<file path="config.mk">
export PLATFORM = ihp-sg13g2
export DESIGN_NAME = ws2812_rx_flat
export DESIGN_NICKNAME = d
export VERILOG_FILES = /design/src/rtl/ws2812_rx_if.sv /design/src/rtl/ws2812_rx.sv /design/src/flat_wrapper.sv
export SDC_FILE = /design/constraint.sdc
export NUM_CORES = 1
export LEC_CHECK = 0
export BUFFER_PORTS_ARGS = -buffer_cell sg13g2_buf_2
export CAP_MARGIN = 20
export CORE_MARGIN = 20
export CORE_UTILIZATION = 29
export CTS_CLUSTER_SIZE = 6
export DETAILED_ROUTE_END_ITERATION = 8
export MAX_ROUTING_LAYER = Metal4
export REMOVE_ABC_BUFFERS = 1
export SYNTH_ARGS = -nofsm -noshare
export SYNTH_HDL_FRONTEND = slang
export SYNTH_SLANG_ARGS = --single-unit
</file>
<file path="constraint.sdc">
create_clock -name clk -period 2.78 [get_ports clk]
set_input_delay 0 -clock clk [delete_from_list [all_inputs] [get_ports clk]]
set_output_delay 0 -clock clk [all_outputs]
set_load 0.05 [all_outputs]
</file>
<file path="src/rtl/ws2812_rx_if.sv">
// Pixel-side bundle of the WS2812B receiver. The decoder drives everything
// here (master); the pixel consumer and any checkers observe it (slave).
//
// Strobe semantics: pixel_valid, frame_done and err are one-cycle strobes with
// no ready/backpressure path. pixel_data and pixel_index are meaningful in the
// cycle pixel_valid is high and are held until the next pixel completes.
// pixel_count is meaningful in the cycle frame_done is high and is held until
// the next frame_done. state mirrors the decoder FSM for debug visibility.
interface ws2812_rx_if;
  logic [23:0] pixel_data;
  logic        pixel_valid;
  logic [7:0]  pixel_index;
  logic        frame_done;
  logic [7:0]  pixel_count;
  logic        err;
  logic        busy;
  logic [1:0]  state;

  modport master (
    output pixel_data, pixel_valid, pixel_index, frame_done,
           pixel_count, err, busy, state
  );

  modport slave (
    input pixel_data, pixel_valid, pixel_index, frame_done,
          pixel_count, err, busy, state
  );
endinterface

</file>
<file path="src/rtl/ws2812_rx.sv">
// WS2812B single-wire receiver: synchronises din, measures each high pulse,
// decodes bits by pulse width, assembles 24-bit pixels and ends a frame on a
// long low (latch) gap. Any protocol error drops back to SYNC, which waits for
// a full latch gap before decoding resumes.
module ws2812_rx #(
  parameter int CLK_HZ       = 12_000_000,
  parameter int MIN_HIGH     = 2,
  parameter int THRESH       = 8,
  parameter int MAX_HIGH     = 20,
  parameter int RESET_CYCLES = 600,
  parameter bit MSB_FIRST    = 1'b1
) (
  input  logic           clk,
  input  logic           rst_n,
  input  logic           din,
  ws2812_rx_if.master    px
);

  localparam int CW = $clog2(RESET_CYCLES + 1);
  localparam logic [CW-1:0] RC_C   = CW'(RESET_CYCLES);
  localparam logic [CW-1:0] MINH_C = CW'(MIN_HIGH);
  localparam logic [CW-1:0] TH_C   = CW'(THRESH);
  localparam logic [CW-1:0] MAXH_C = CW'(MAX_HIGH);
  localparam logic [CW-1:0] ONE_C  = CW'(1);

  // The pulse-width windows must be ordered and fit the shared counter width.
  if (CLK_HZ <= 0 || MIN_HIGH < 1 || THRESH <= MIN_HIGH ||
      MAX_HIGH < THRESH || MAX_HIGH >= RESET_CYCLES) begin : g_bad_params
    $error("ws2812_rx: inconsistent timing parameters");
  end

  typedef enum logic [1:0] {
    SYNC = 2'd0,
    IDLE = 2'd1,
    HIGH = 2'd2,
    LOW  = 2'd3
  } state_t;

  state_t          state, state_n;
  logic            sync1, din_s, din_d;
  logic            rise, fall;
  logic [CW-1:0]   hcnt, hcnt_n;
  logic [CW-1:0]   lcnt, lcnt_n;
  logic [4:0]      bitcnt;
  logic [23:0]     shreg;
  logic [7:0]      idx;
  logic            shift_en, bit_val, drop, frame_end, err_n;

  assign rise = din_s & ~din_d;
  assign fall = ~din_s & din_d;
  assign px.state = state;

  // Two-flop synchroniser for the asynchronous line plus an edge-detect flop.
  always_ff @(posedge clk or negedge rst_n) begin
    if (!rst_n) begin
      sync1 <= 1'b0;
      din_s <= 1'b0;
      din_d <= 1'b0;
    end else begin
      sync1 <= din;
      din_s <= sync1;
      din_d <= din_s;
    end
  end

  // FSM state and pulse/gap counters.
  always_ff @(posedge clk or negedge rst_n) begin
    if (!rst_n) begin
      state <= SYNC;
      hcnt  <= '0;
      lcnt  <= '0;
    end else begin
      state <= state_n;
      hcnt  <= hcnt_n;
      lcnt  <= lcnt_n;
    end
  end

  // Next-state logic: pulse classification, latch-gap detection and errors.
  always_comb begin
    state_n   = state;
    hcnt_n    = hcnt;
    lcnt_n    = lcnt;
    shift_en  = 1'b0;
    bit_val   = 1'b0;
    drop      = 1'b0;
    frame_end = 1'b0;
    err_n     = 1'b0;
    case (state)
      SYNC: begin
        if (din_s) begin
          lcnt_n = '0;
        end else if (lcnt == RC_C) begin
          state_n = IDLE;
        end else begin
          lcnt_n = lcnt + ONE_C;
        end
      end
      IDLE: begin
        if (rise) begin
          state_n = HIGH;
          hcnt_n  = ONE_C;
        end
      end
      HIGH: begin
        // Over-long pulse is judged before the fall so MAX_HIGH+1 never decodes.
        if (hcnt > MAXH_C) begin
          err_n   = 1'b1;
          drop    = 1'b1;
          state_n = SYNC;
          lcnt_n  = '0;
        end else if (fall) begin
          if (hcnt < MINH_C) begin
            err_n   = 1'b1;
            drop    = 1'b1;
            state_n = SYNC;
            lcnt_n  = '0;
          end else begin
            shift_en = 1'b1;
            bit_val  = (hcnt >= TH_C);
            state_n  = LOW;
            lcnt_n   = ONE_C;
          end
        end else if (din_s && hcnt != {CW{1'b1}}) begin
          hcnt_n = hcnt + ONE_C;
        end
      end
      LOW: begin
        // Frame end wins; a coincident rise then opens bit 0 of a new frame.
        if (lcnt == RC_C) begin
          frame_end = 1'b1;
          err_n     = (bitcnt != 5'd0);
          if (rise) begin
            state_n = HIGH;
            hcnt_n  = ONE_C;
          end else begin
            state_n = IDLE;
          end
        end else if (rise) begin
          state_n = HIGH;
          hcnt_n  = ONE_C;
        end else if (lcnt != {CW{1'b1}}) begin
          lcnt_n = lcnt + ONE_C;
        end
      end
      default: state_n = SYNC;
    endcase
  end

  // Bit assembly, pixel completion one cycle after the 24th bit, frame
  // bookkeeping and registered outputs. An error also restarts pixel
  // numbering because decoding only resumes after a fresh latch gap.
  always_ff @(posedge clk or negedge rst_n) begin
    if (!rst_n) begin
      bitcnt         <= '0;
      shreg          <= '0;
      idx            <= '0;
      px.pixel_data  <= '0;
      px.pixel_valid <= 1'b0;
      px.pixel_index <= '0;
      px.frame_done  <= 1'b0;
      px.pixel_count <= '0;
      px.err         <= 1'b0;
      px.busy        <= 1'b0;
    end else begin
      px.pixel_valid <= 1'b0;
      px.frame_done  <= frame_end;
      px.err         <= err_n;
      px.busy        <= (state_n == HIGH) || (state_n == LOW);
      if (shift_en) begin
        shreg <= MSB_FIRST ? {shreg[22:0], bit_val} : {bit_val, shreg[23:1]};
      end
      if (frame_end) begin
        px.pixel_count <= idx;
      end
      if (drop || frame_end) begin
        bitcnt <= '0;
        idx    <= '0;
      end else if (shift_en) begin
        bitcnt <= bitcnt + 5'd1;
      end else if (bitcnt == 5'd24) begin
        bitcnt         <= '0;
        px.pixel_valid <= 1'b1;
        px.pixel_data  <= shreg;
        px.pixel_index <= idx;
        if (idx != 8'hFF) begin
          idx <= idx + 8'd1;
        end
      end
    end
  end

endmodule

</file>
<file path="src/flat_wrapper.sv">
// flat-port wrapper written by rule: the top's interface ports become plain ports
module ws2812_rx_flat 
#(
  parameter int CLK_HZ       = 12_000_000,
  parameter int MIN_HIGH     = 2,
  parameter int THRESH       = 8,
  parameter int MAX_HIGH     = 20,
  parameter int RESET_CYCLES = 600,
  parameter bit MSB_FIRST    = 1'b1
)
  (clk, rst_n, din, px_pixel_data, px_pixel_valid, px_pixel_index, px_frame_done, px_pixel_count, px_err, px_busy, px_state);
  ws2812_rx_if px_i ();
  input  logic clk;
  input  logic rst_n;
  input  logic din;
  output wire logic [$bits(px_i.pixel_data)-1:0] px_pixel_data;
  output wire logic [$bits(px_i.pixel_valid)-1:0] px_pixel_valid;
  output wire logic [$bits(px_i.pixel_index)-1:0] px_pixel_index;
  output wire logic [$bits(px_i.frame_done)-1:0] px_frame_done;
  output wire logic [$bits(px_i.pixel_count)-1:0] px_pixel_count;
  output wire logic [$bits(px_i.err)-1:0] px_err;
  output wire logic [$bits(px_i.busy)-1:0] px_busy;
  output wire logic [$bits(px_i.state)-1:0] px_state;
  assign px_pixel_data = px_i.pixel_data;
  assign px_pixel_valid = px_i.pixel_valid;
  assign px_pixel_index = px_i.pixel_index;
  assign px_frame_done = px_i.frame_done;
  assign px_pixel_count = px_i.pixel_count;
  assign px_err = px_i.err;
  assign px_busy = px_i.busy;
  assign px_state = px_i.state;
  ws2812_rx #(.CLK_HZ(CLK_HZ), .MIN_HIGH(MIN_HIGH), .THRESH(THRESH), .MAX_HIGH(MAX_HIGH), .RESET_CYCLES(RESET_CYCLES), .MSB_FIRST(MSB_FIRST)) u_core (.clk(clk), .rst_n(rst_n), .din(din), .px(px_i));
endmodule
</file>
==> results of run 1 <==
cell usage in the layout, fill, tap and decap left out, drive strengths merged, types with 7 or more instances in the layout:
cell type / synthesis / layout
inv: 11 / 18
buf: 17 / 98
nand3: 11 / 11
mux2: 61 / 61
and2: 12 / 12
nand2: 20 / 20
nand2b: 15 / 15
nor3: 8 / 8
nor2: 14 / 14
nand3b: 7 / 7
dfrbpq: 105 / 105
o21ai: 40 / 40
a21oi: 23 / 23
power breakdown:
part | internal, mW | switching, mW | total [mW]
clock network | 0.868 | 0.426 | 1.30
logic | 0.0120 | 0.0278 | 0.0398
registers | 2.05 | 0.00351 | 2.05
critical path: stages, from the launching register on:
cell	delay (ns)
dfrbpq_1	0.21
nand2b_1	0.08
nor4_2	0.21
nand4_1	0.45
inv_2	0.12
a21oi_2	0.08
nand2b_2	0.12
buf_2	0.17
buf_1	0.22
mux2_1	0.21
cell families after synthesis:
family	Yosys count	share of synthesized area, %
AND/OR/NAND/NOR	120	13.43
XOR/XNOR	2	0.3456
AO/OA/AOI/OAI	70	7.947
multiplexers	61	13.18
flip-flops	105	61.23
buffers and inverters	28	3.866
worst paths after layout:
path | to | slack, ns | depth (start not counted)
max reg2reg | u_core.px.pixel_data[15] | 0.79 | 9
max in group asynchronous | u_core.idx[1] | 1.66 | 6
min | u_core.sync1 | 0.16 | 2
max | u_core.px.pixel_data[15] | 0.79 | 9
min in group asynchronous | u_core.bitcnt[1] | 0.30 | 2
min reg2reg | u_core.din_s | 0.19 | 0
synth_stat cells, drive strengths merged (4+ instances only):
cell and instances:
and2 12, nor2 14, nor3 8, nand4 6, a21oi 23, mux2 61, nand3 11, nand2 20
and3 4, nor2b 6, dfrbpq 105, nor4 6, nand2b 15, inv 11, buf 17, o21ai 40
or2 6, nand3b 7
metrics by stage:
step | utilization [%] | hold slack (ns) | setup slack, ns | setup TNS, ns | cells
final | 34.09 | 0.1602 | 0.7853 | 0 | 476
after global routing | 34.09 | 0.1104 | 0.5519 | 0 | 476
after CTS | 34.09 | 0.1480 | 0.7589 | 0 | 476
after detailed placement | 31.19 | 0.09345 | 0.7530 | 0 | 450
after global placement | 31.19 | 0.09435 | 0.8853 | 0 | 450
after floorplan | - | 0.03223 | -0.08100 | -1.799 | 369
final cells by class:
| cell class | count | share of cell area, % |
|---|---|---|
| timing repair buffer | 83 | 7.363 |
| sequential | 105 | 53.39 |
| clock buffer | 17 | 7.778 |
| inverter | 11 | 0.6403 |
| clock inverter | 7 | 0.3955 |
| multi-input combinational | 253 | 30.43 |
registers in the layout, indices dropped and copies added (netlist names), 5 cells and up:
| register | count |
|---|---|
| u_core.bitcnt | 5 |
| u_core.hcnt | 10 |
| u_core.idx | 8 |
| u_core.lcnt | 10 |
| u_core.px.pixel_count | 8 |
| u_core.px.pixel_data | 24 |
| u_core.px.pixel_index | 8 |
| u_core.shreg | 24 |
metal layers:
metal / track usage (%) / wire length [um] / up-vias
Metal1: - / - / 1621
Metal2: 9.654 / 6857 / 1423
Metal4: 0.06981 / 218 / 0
Metal5: - / 0 / -
Metal3: 6.952 / 6141 / 46
==> impl_metrics.toml, run 1 <==
[run_status]
status = "finished, violations left"
violations = "fanout limit"

[global_routing]
grt_pass1_vias = 3249
grt_pass1_wl_um = 21170
antenna_found_initial = 0
grt_max_degree = 17
grt.overflow.total = 0
track_usage_pct = 5.683

[synth]
syn_inst = 386
ys_seq_area_share_pct = 61.23
synth_area_mm2 = 0.008401
yosys.area.top_type_share_pct = 61.23
ys_seq_elements = 105
yosysWarnings = 1
yosys-top-cells-area = "dfrbpq_1, mux2_1, o21ai_1, a21oi_1, nand2_1"
synthFlopType = "dfrbpq_1"
syn_area_per_cell_um2 = 21.76
synth_cell_types = 33
yosysTopAreaCell = "dfrbpq_1"

[layout]
drive_above_1_share_pct = 14.92
nNetsFinal = 474
multi_input_area_mm2 = 0.002932
diodes = 0
design_area_mm2 = 0.009634
fill_cells = 1751
area_growth_pct = 14.69
register_area_mm2 = 0.005144

[critical_path]
path_class = "flop to flop"
r2r-start = "u_core.lcnt[9]"
start_kind = "flop"
crit_start = "u_core.lcnt[9]"
arrival_ns = 2.17
cp_max_fo = 8
cp_data_required_time_ns = 2.96
cp-end-kind = "flop"

[floorplan]
start_util_pct = 29.73
rows = 44
dieArea_mm2 = 0.04418
chipHeight_um = 210.2
num_io_pins = 49
tap_cells = 0
die_w_um = 210.2
coreArea_mm2 = 0.02826

[power]
p_leak_nw = 1228
total_power_mw = 3.386
peakVddDrop_mv = 4.234
power.density_mw_per_mm2 = 351.5

[cts]
cts_buffers = 17
h-tree-depth = 4
clockBufferDepth = 2
clk_pin_slew_ns = 0.03
clock-sinks = 105
cts_resized = 0
cts_setup_buffers = 0
cts_tree = "built"
cts-root-buf = "buf_8"
clock_latency_ns = 0.30
cts-hold-fix-buffers = 2

[timing]
relSlewSlack_pct = 81.98
worst_pin_slew_ns = 0.4519
fmax_mhz = 501.3
period_share_pct = 71.75
drv_fanout = 1
setup-violations-final = 0
rsz0062_at_grt = "false"
slew_viol_final = 0
fin_skew_ns = 0.01981
fin_crit_ns = 1.995
finalHoldViolations = 0

[placement]
place.gp.congestion = 0.6051
numPortBuffers = 48
place_area_mm2 = 0.008814
dp_hpwl_um = 10100

[detailed_routing]
drtIter0Drc = 117
drt_wl_total_um = 13220
first_pass_iters = 4
antenna_left = 0
via_per_inst = 6.492
routed-via-count = 3090
wire_per_inst_um = 27.77
drc = 0

[min_path]
hold_path.class = "input port to flop"
min_from = "din"

[job]
cap_viol_max_count = 0
Note: power is estimated with default switching activity, not from simulation.
==> inputs of run 2 (changes only) <==
--- a/config.mk
+++ b/config.mk
@@ -5,6 +5,7 @@
 export SDC_FILE = /design/constraint.sdc
 export NUM_CORES = 1
 export LEC_CHECK = 0
+export ABC_AREA = 1
 export BUFFER_PORTS_ARGS = -buffer_cell sg13g2_buf_2
 export CAP_MARGIN = 20
 export CORE_MARGIN = 20
==> constraint.sdc (replaced) <==
create_clock -name clk -period 1.9 [get_ports clk]
set_input_delay 0 -clock clk [delete_from_list [all_inputs] [get_ports clk]]
set_output_delay 0 -clock clk [all_outputs]
set_load 0.05 [all_outputs]
==> run 2 against run 1 <==
Clock-buffer cell count stayed put. Total power is 46% higher. Sequential share of layout area is 3.2 points lower. Clock skew is 0.0013 ns higher. Sequential power is 46% higher. The flow still finishes with violations (fanout limit). Register-to-register slack worse by 0.53 ns. Critical path depth is 1 higher.
==> impl_metrics.toml, run 2 <==
[run_status]
status = "finished, violations left"
violations = "fanout limit"

[global_routing]
grt.overflow.total = 0
grt_pass1_wl_um = 22920
antenna_found_initial = 0
grt_max_degree = 17
grt_pass1_vias = 3787
track_usage_pct = 5.770

[power]
seqPwrFrac_pct = 60.5
peakVddDrop_mv = 12.14
p_leak_nw = 1286
p_sw_mw = 0.6788
combinationalPowerShare_pct = 1.1
p_int_mw = 4.280
power.density_mw_per_mm2 = 483.8
p_clk_share_pct = 38.5
swShare_pct = 13.69

[detailed_routing]
antenna_left = 0
drt_wl_total_um = 14270
drtIter0Drc = 141
routed-via-count = 3549
first_pass_iters = 4
drc = 0
wire_per_inst_um = 23.47
via_per_inst = 5.837

[layout]
reg_top3 = "u_core.px.pixel_data: 24 flops, u_core.shreg: 24 flops"
nNetsFinal = 606
postLayoutCoreUtil_pct = 34.21
drive_above_1_share_pct = 18.75
layout_commonest_cell = "nand2_1"
area_growth_pct = 13.55
diodes = 0
final_cell_mix = "nand2_1, dfrbpq_1, buf_1, nand4_1, buf_2"
layoutNonFillerInstCount = 608

[critical_path]
worst_path_most_repeated_cell = "buf_1"
crit_family = "buffers and inverters"
slowest_stage = "buf_1"
reg2reg_depth = 10
cp_max_fo = 8
r2r_setup_slack_ns = 0.25
crit_chain = "nor2_1 -> nand4_1 -> a21oi_2 -> nand2_2 -> a21oi_2 -> buf_1 -> buf_1 -> buf_1 -> nand4_1 -> nand2_1"
cp-end-kind = "flop"
start_kind = "flop"
path_class = "flop to flop"
crit_path_max_incr_delay_ns = 0.20
r2r-start = "u_core.hcnt[6]"
cp_data_required_time_ns = 2.08
r2r_end = "u_core.px.pixel_data[23]"
arrival_ns = 1.83
crit_buf_inv = 3

[floorplan]
rows = 45
tap_cells = 0
die_w_um = 216.4
chipHeight_um = 216.4
dieArea_mm2 = 0.04685
start_util_pct = 30.13
num_io_pins = 49
coreArea_mm2 = 0.02996

[timing]
fin_skew_ns = 0.02107
rsz0062_at_grt = "false"
finalHoldViolations = 0
fin_crit_ns = 1.649
period_share_pct = 86.81
fmax_mhz = 606.3
setup_ws_ns = 0.2505
holdWs_ns = 0.1743
worst_pin_slew_ns = 0.3218
slew_viol_final = 0
drv_fanout = 1
setup-violations-final = 0
relSlewSlack_pct = 87.17

[placement]
placedCellCount = 582
numPortBuffers = 48
place.gp.congestion = 0.6312
dp_hpwl_um = 10880
pre_cts_ws_ns = 0.2577

[synth]
synthFlopType = "dfrbpq_1"
synth_most_common_cell = "nand2_1"
ys_top_cells_by_count = "nand2_1, dfrbpq_1, nand4_1, inv_1, nand2_2"
ys_seq_area_share_pct = 56.97
yosysWarnings = 1
yosysTopAreaCell = "dfrbpq_1"
syn_inst = 509
yosys.area.top_type_share_pct = 56.97
syn_area_per_cell_um2 = 17.74
synth_area_mm2 = 0.009028
yosys-top-cells-area = "dfrbpq_1, nand2_1, nand4_1, mux2_1, nand2_2"
ys_seq_elements = 105
synth_cell_types = 27

[cts]
h-tree-depth = 4
clk_pin_slew_ns = 0.03
cts_resized = 0
cts_tree = "built"
clockBufferDepth = 2
clock-sinks = 105
cts-root-buf = "buf_8"
cts_buffers = 17
clock_latency_ns = 0.30

[job]
cap_viol_max_count = 0

[min_path]
hold_depth = 2
hold_path.class = "input port to flop"
min_to = "u_core.sync1"
min_from = "din"
==> run 2: power groups by stage <==
stage | sequential [mW] | clock, mW | combinational [mW]
floorplan | 3.03 | 0 | 0.0113
global placement | 3.03 | 0 | 0.0513
detailed placement | 3.03 | 0 | 0.0513
CTS | 3.00 | 1.95 | 0.0540
global route | 3.00 | 2.04 | 0.0590
finish | 3.00 | 1.91 | 0.0526
==> run 2: worst max-delay path by stage <==
stage / from / depth (start not counted) / slack [ns] / endpoint
2_1_floorplan: u_core.px.busy / 6 / -2.99 / u_core.px.pixel_data[0]
3_5_place_dp: u_core.hcnt[6] / 10 / 0.26 / u_core.px.pixel_data[23]
4_1_cts: u_core.hcnt[6] / 10 / 0.24 / u_core.px.pixel_data[23]
5_1_grt: u_core.hcnt[6] / 10 / 0.08 / u_core.px.pixel_data[23]
3_3_place_gp: u_core.hcnt[4] / 10 / 0.30 / u_core.px.pixel_index[3]
6_report: u_core.hcnt[6] / 10 / 0.25 / u_core.px.pixel_data[23]
==> run 2: repair_timing <==
action | in CTS | in global routing
hold buffers | 2 | 0
endpoints found under the hold margin | 4 | 0
setup buffers | 0 | 0
==> run 2: final cells by class <==
class | count | area [um2]
Inverter | 41 | 230.4
Clock inverter | 7 | 38.10
Multi-Input combinational cell | 333 | 3221
Clock buffer | 17 | 749.3
Sequential cell | 105 | 5144
Timing Repair Buffer | 105 | 869.1
Fill cell | 1916 | 19710
==> run 2: routing by layer <==
| metal | routed length (um) | vias up | GRT usage (%) |
|---|---|---|---|
| Metal1 | - | 1964 | - |
| Metal2 | 7325 | 1568 | 9.526 |
| Metal3 | 6887 | 17 | 7.327 |
| Metal4 | 58 | 0 | 0 |
| Metal5 | 0 | - | - |
==> run 2: worst reg2reg max path: stages, from the launching register on <==
cell and delay, ns:
dfrbpq_1 0.18, nor2_1 0.09, nand4_1 0.16, a21oi_2 0.14, nand2_2 0.09, a21oi_2 0.15, buf_1 0.20, buf_1 0.18
buf_1 0.18, nand4_1 0.12, nand2_1 0.06
==> run 2: logic make-up after synthesis <==
group	Yosys count	synth area share [%]
muxes	24	4.823
and+or+nand+nor	275	26.93
AOI/OAI and AO/OA	29	3.115
xor gates and xnor gates	5	0.8039
buffers and inverters	71	7.355
DFF	105	56.97
==> run 2: stage by stage <==
| step | TNS, ns | power, mW | cell area (um2) |
|---|---|---|---|
| 3_3_place_gp | 0 | 3.078 | 9431 |
| 6_report | 0 | 4.960 | 10250 |
| 3_5_place_dp | 0 | 3.078 | 9431 |
| 5_1_grt | 0 | 5.090 | 10250 |
| 2_1_floorplan | -157.66 | 3.039 | 8595 |
| 4_1_cts | 0 | 5.004 | 10250 |
==> inputs of run 3 (changes only) <==
--- a/config.mk
+++ b/config.mk
@@ -8,7 +8,7 @@
 export ABC_AREA = 1
 export BUFFER_PORTS_ARGS = -buffer_cell sg13g2_buf_2
 export CAP_MARGIN = 20
-export CORE_MARGIN = 20
+export CORE_MARGIN = 25
 export CORE_UTILIZATION = 29
 export CTS_CLUSTER_SIZE = 6
 export DETAILED_ROUTE_END_ITERATION = 8
==> constraint.sdc (replaced) <==
create_clock -name clk -period 1.9 [get_ports clk]
set_input_delay 0 -clock clk [delete_from_list [all_inputs] [get_ports clk]]
set_output_delay 0 -clock clk [all_outputs]
set_load 0.01 [all_outputs]
==> run 3 against run 2 <==
The run still ends with fanout limit unresolved. Core utilization is 0.65 points lower. Largest power group unchanged. Die area is 9.5% higher. Global-route usage is 0.51 points lower. Total power is 0.19% lower. Cell count is 0.16% lower. Wire length is 1.6% higher. Sequential cell count stayed put. Largest cell class unchanged. Final area stayed put. Clock-buffer cell count stayed put. Non-clock buffer count is 1 lower.
==> impl_metrics.toml, run 3 (synthesized netlist as in run 2, its figures left out) <==
[run_status]
status = "finished, violations left"
violations = "fanout limit"

[critical_path]
cp-end-kind = "flop"
arrival_ns = 1.76
cp_data_required_time_ns = 2.08
start_kind = "flop"
cp_max_fo = 8
path_class = "flop to flop"

[placement]
place.gp.congestion = 0.6195
place_area_mm2 = 0.009431
numPortBuffers = 48
dp_hpwl_um = 11200
pre_cts_ws_ns = 0.3008

[floorplan]
num_io_pins = 49
die_w_um = 226.4
rows = 46
chipHeight_um = 226.4
coreArea_mm2 = 0.03055
tap_cells = 0
dieArea_mm2 = 0.05128
start_util_pct = 29.56

[timing]
worst_pin_slew_ns = 0.3913
drv_fanout = 1
relSlewSlack_pct = 84.40
tns_ns = 0
rsz0062_at_grt = "false"
fmax_mhz = 630.3
fin_skew_ns = 0.003308
fin_crit_ns = 1.587
finalHoldViolations = 0
setup-violations-final = 0
slew_viol_final = 0
setup_ws_ns = 0.3135
period_share_pct = 83.50

[cts]
clock-sinks = 105
clk_pin_slew_ns = 0.03
cts_setup_buffers = 0
cts-root-buf = "buf_8"
clockBufferDepth = 2
clock_latency_ns = 0.30
cts_resized = 0
cts_tree = "built"
cts_buffers = 17
h-tree-depth = 4

[detailed_routing]
drt_wl_total_um = 14500
wl_metal4_um = 171
antenna_left = 0
drtIter0Drc = 132
first_pass_iters = 4
wire_per_inst_um = 23.89
wl_metal3_um = 6616
via_per_inst = 5.888
routed-via-count = 3574
drc = 0
wl_metal2_um = 7716

[layout]
design_area_mm2 = 0.01025
area_growth_pct = 13.55
nNetsFinal = 605
postLayoutCoreUtil_pct = 33.56
drive_above_1_share_pct = 19.44
diodes = 0
layout_commonest_cell = "nand2_1"
reg_top3 = "u_core.px.pixel_data: 24 flops, u_core.shreg: 24 flops"
final_cell_mix = "nand2_1, dfrbpq_1, buf_2, nand4_1, buf_1"

[power]
power.density_mw_per_mm2 = 482.9
total_power_mw = 4.951
p_leak_nw = 1325
peakVddDrop_mv = 6.743

[job]
cap_viol_max_count = 0

[global_routing]
track_usage_pct = 5.257
grt_pass1_vias = 3709
grt_max_degree = 17
grt_pass1_wl_um = 22750
grt.overflow.total = 0
antenna_found_initial = 0

[min_path]
hold_path.class = "input port to flop"
==> run 3: critical path, stage by stage (launching register included) <==
cell and delay (ns):
dfrbpq_1 0.19, inv_1 0.06, nand2b_1 0.07, nor3_2 0.13, nand2_1 0.09, nand4_1 0.11, buf_1 0.20, buf_1 0.21
buf_1 0.19, nand4_1 0.15, nand2_1 0.06
==> run 3: final timing paths <==
check,from,to,slack (ns),cells after the start
setup / recovery,u_core.hcnt[3],u_core.idx[1],0.31,10
hold / removal,din,u_core.sync1,0.17,2
setup reg to reg,u_core.hcnt[3],u_core.idx[1],0.31,10
hold reg to reg,u_core.sync1,u_core.din_s,0.19,0
max in group asynchronous,rst_n,u_core.px.pixel_index[1],0.91,5
min in group asynchronous,rst_n,u_core.px.pixel_count[4],0.30,2
==> run 3: layer usage <==
layer   vias to the layer above  share of wire [%]  GRT usage [%]
Metal5                        -                  0              -
Metal4                        0                1.2              0
Metal3                       27                 46          6.288
Metal2                     1583                 53          9.197
Metal1                     1964                  -              -
==> run 3: final cells by class <==
type	instances	area, um2
clock inverter	7	38.10
inverter	41	230.4
clock buffer	17	749.3
sequential	105	5144
timing repair buffer	104	869.1
fill	1945	20300
multi-input combinational	333	3221
==> run 3: report_power, final <==
group	total [mW]	switching (mW)	internal [mW]
sequential	3.00	0.00340	3.00
combinational	0.0533	0.0389	0.0143
clock	1.90	0.627	1.27
total	4.95	0.669	4.28
==> run 3: stage by stage <==
step / hold slack (ns) / cells
3_5_place_dp: 0.09564 / 581
5_1_grt: 0.1545 / 607
3_3_place_gp: 0.09893 / 581
4_1_cts: 0.1652 / 607
6_report: 0.1718 / 607
2_1_floorplan: 0.03223 / 479
==> run 3: what timing repair did <==
action                                 in CTS  in global routing
setup endpoints to repair                   0                  0
hold buffers                                2                  0
endpoints found under the hold margin       4                  0
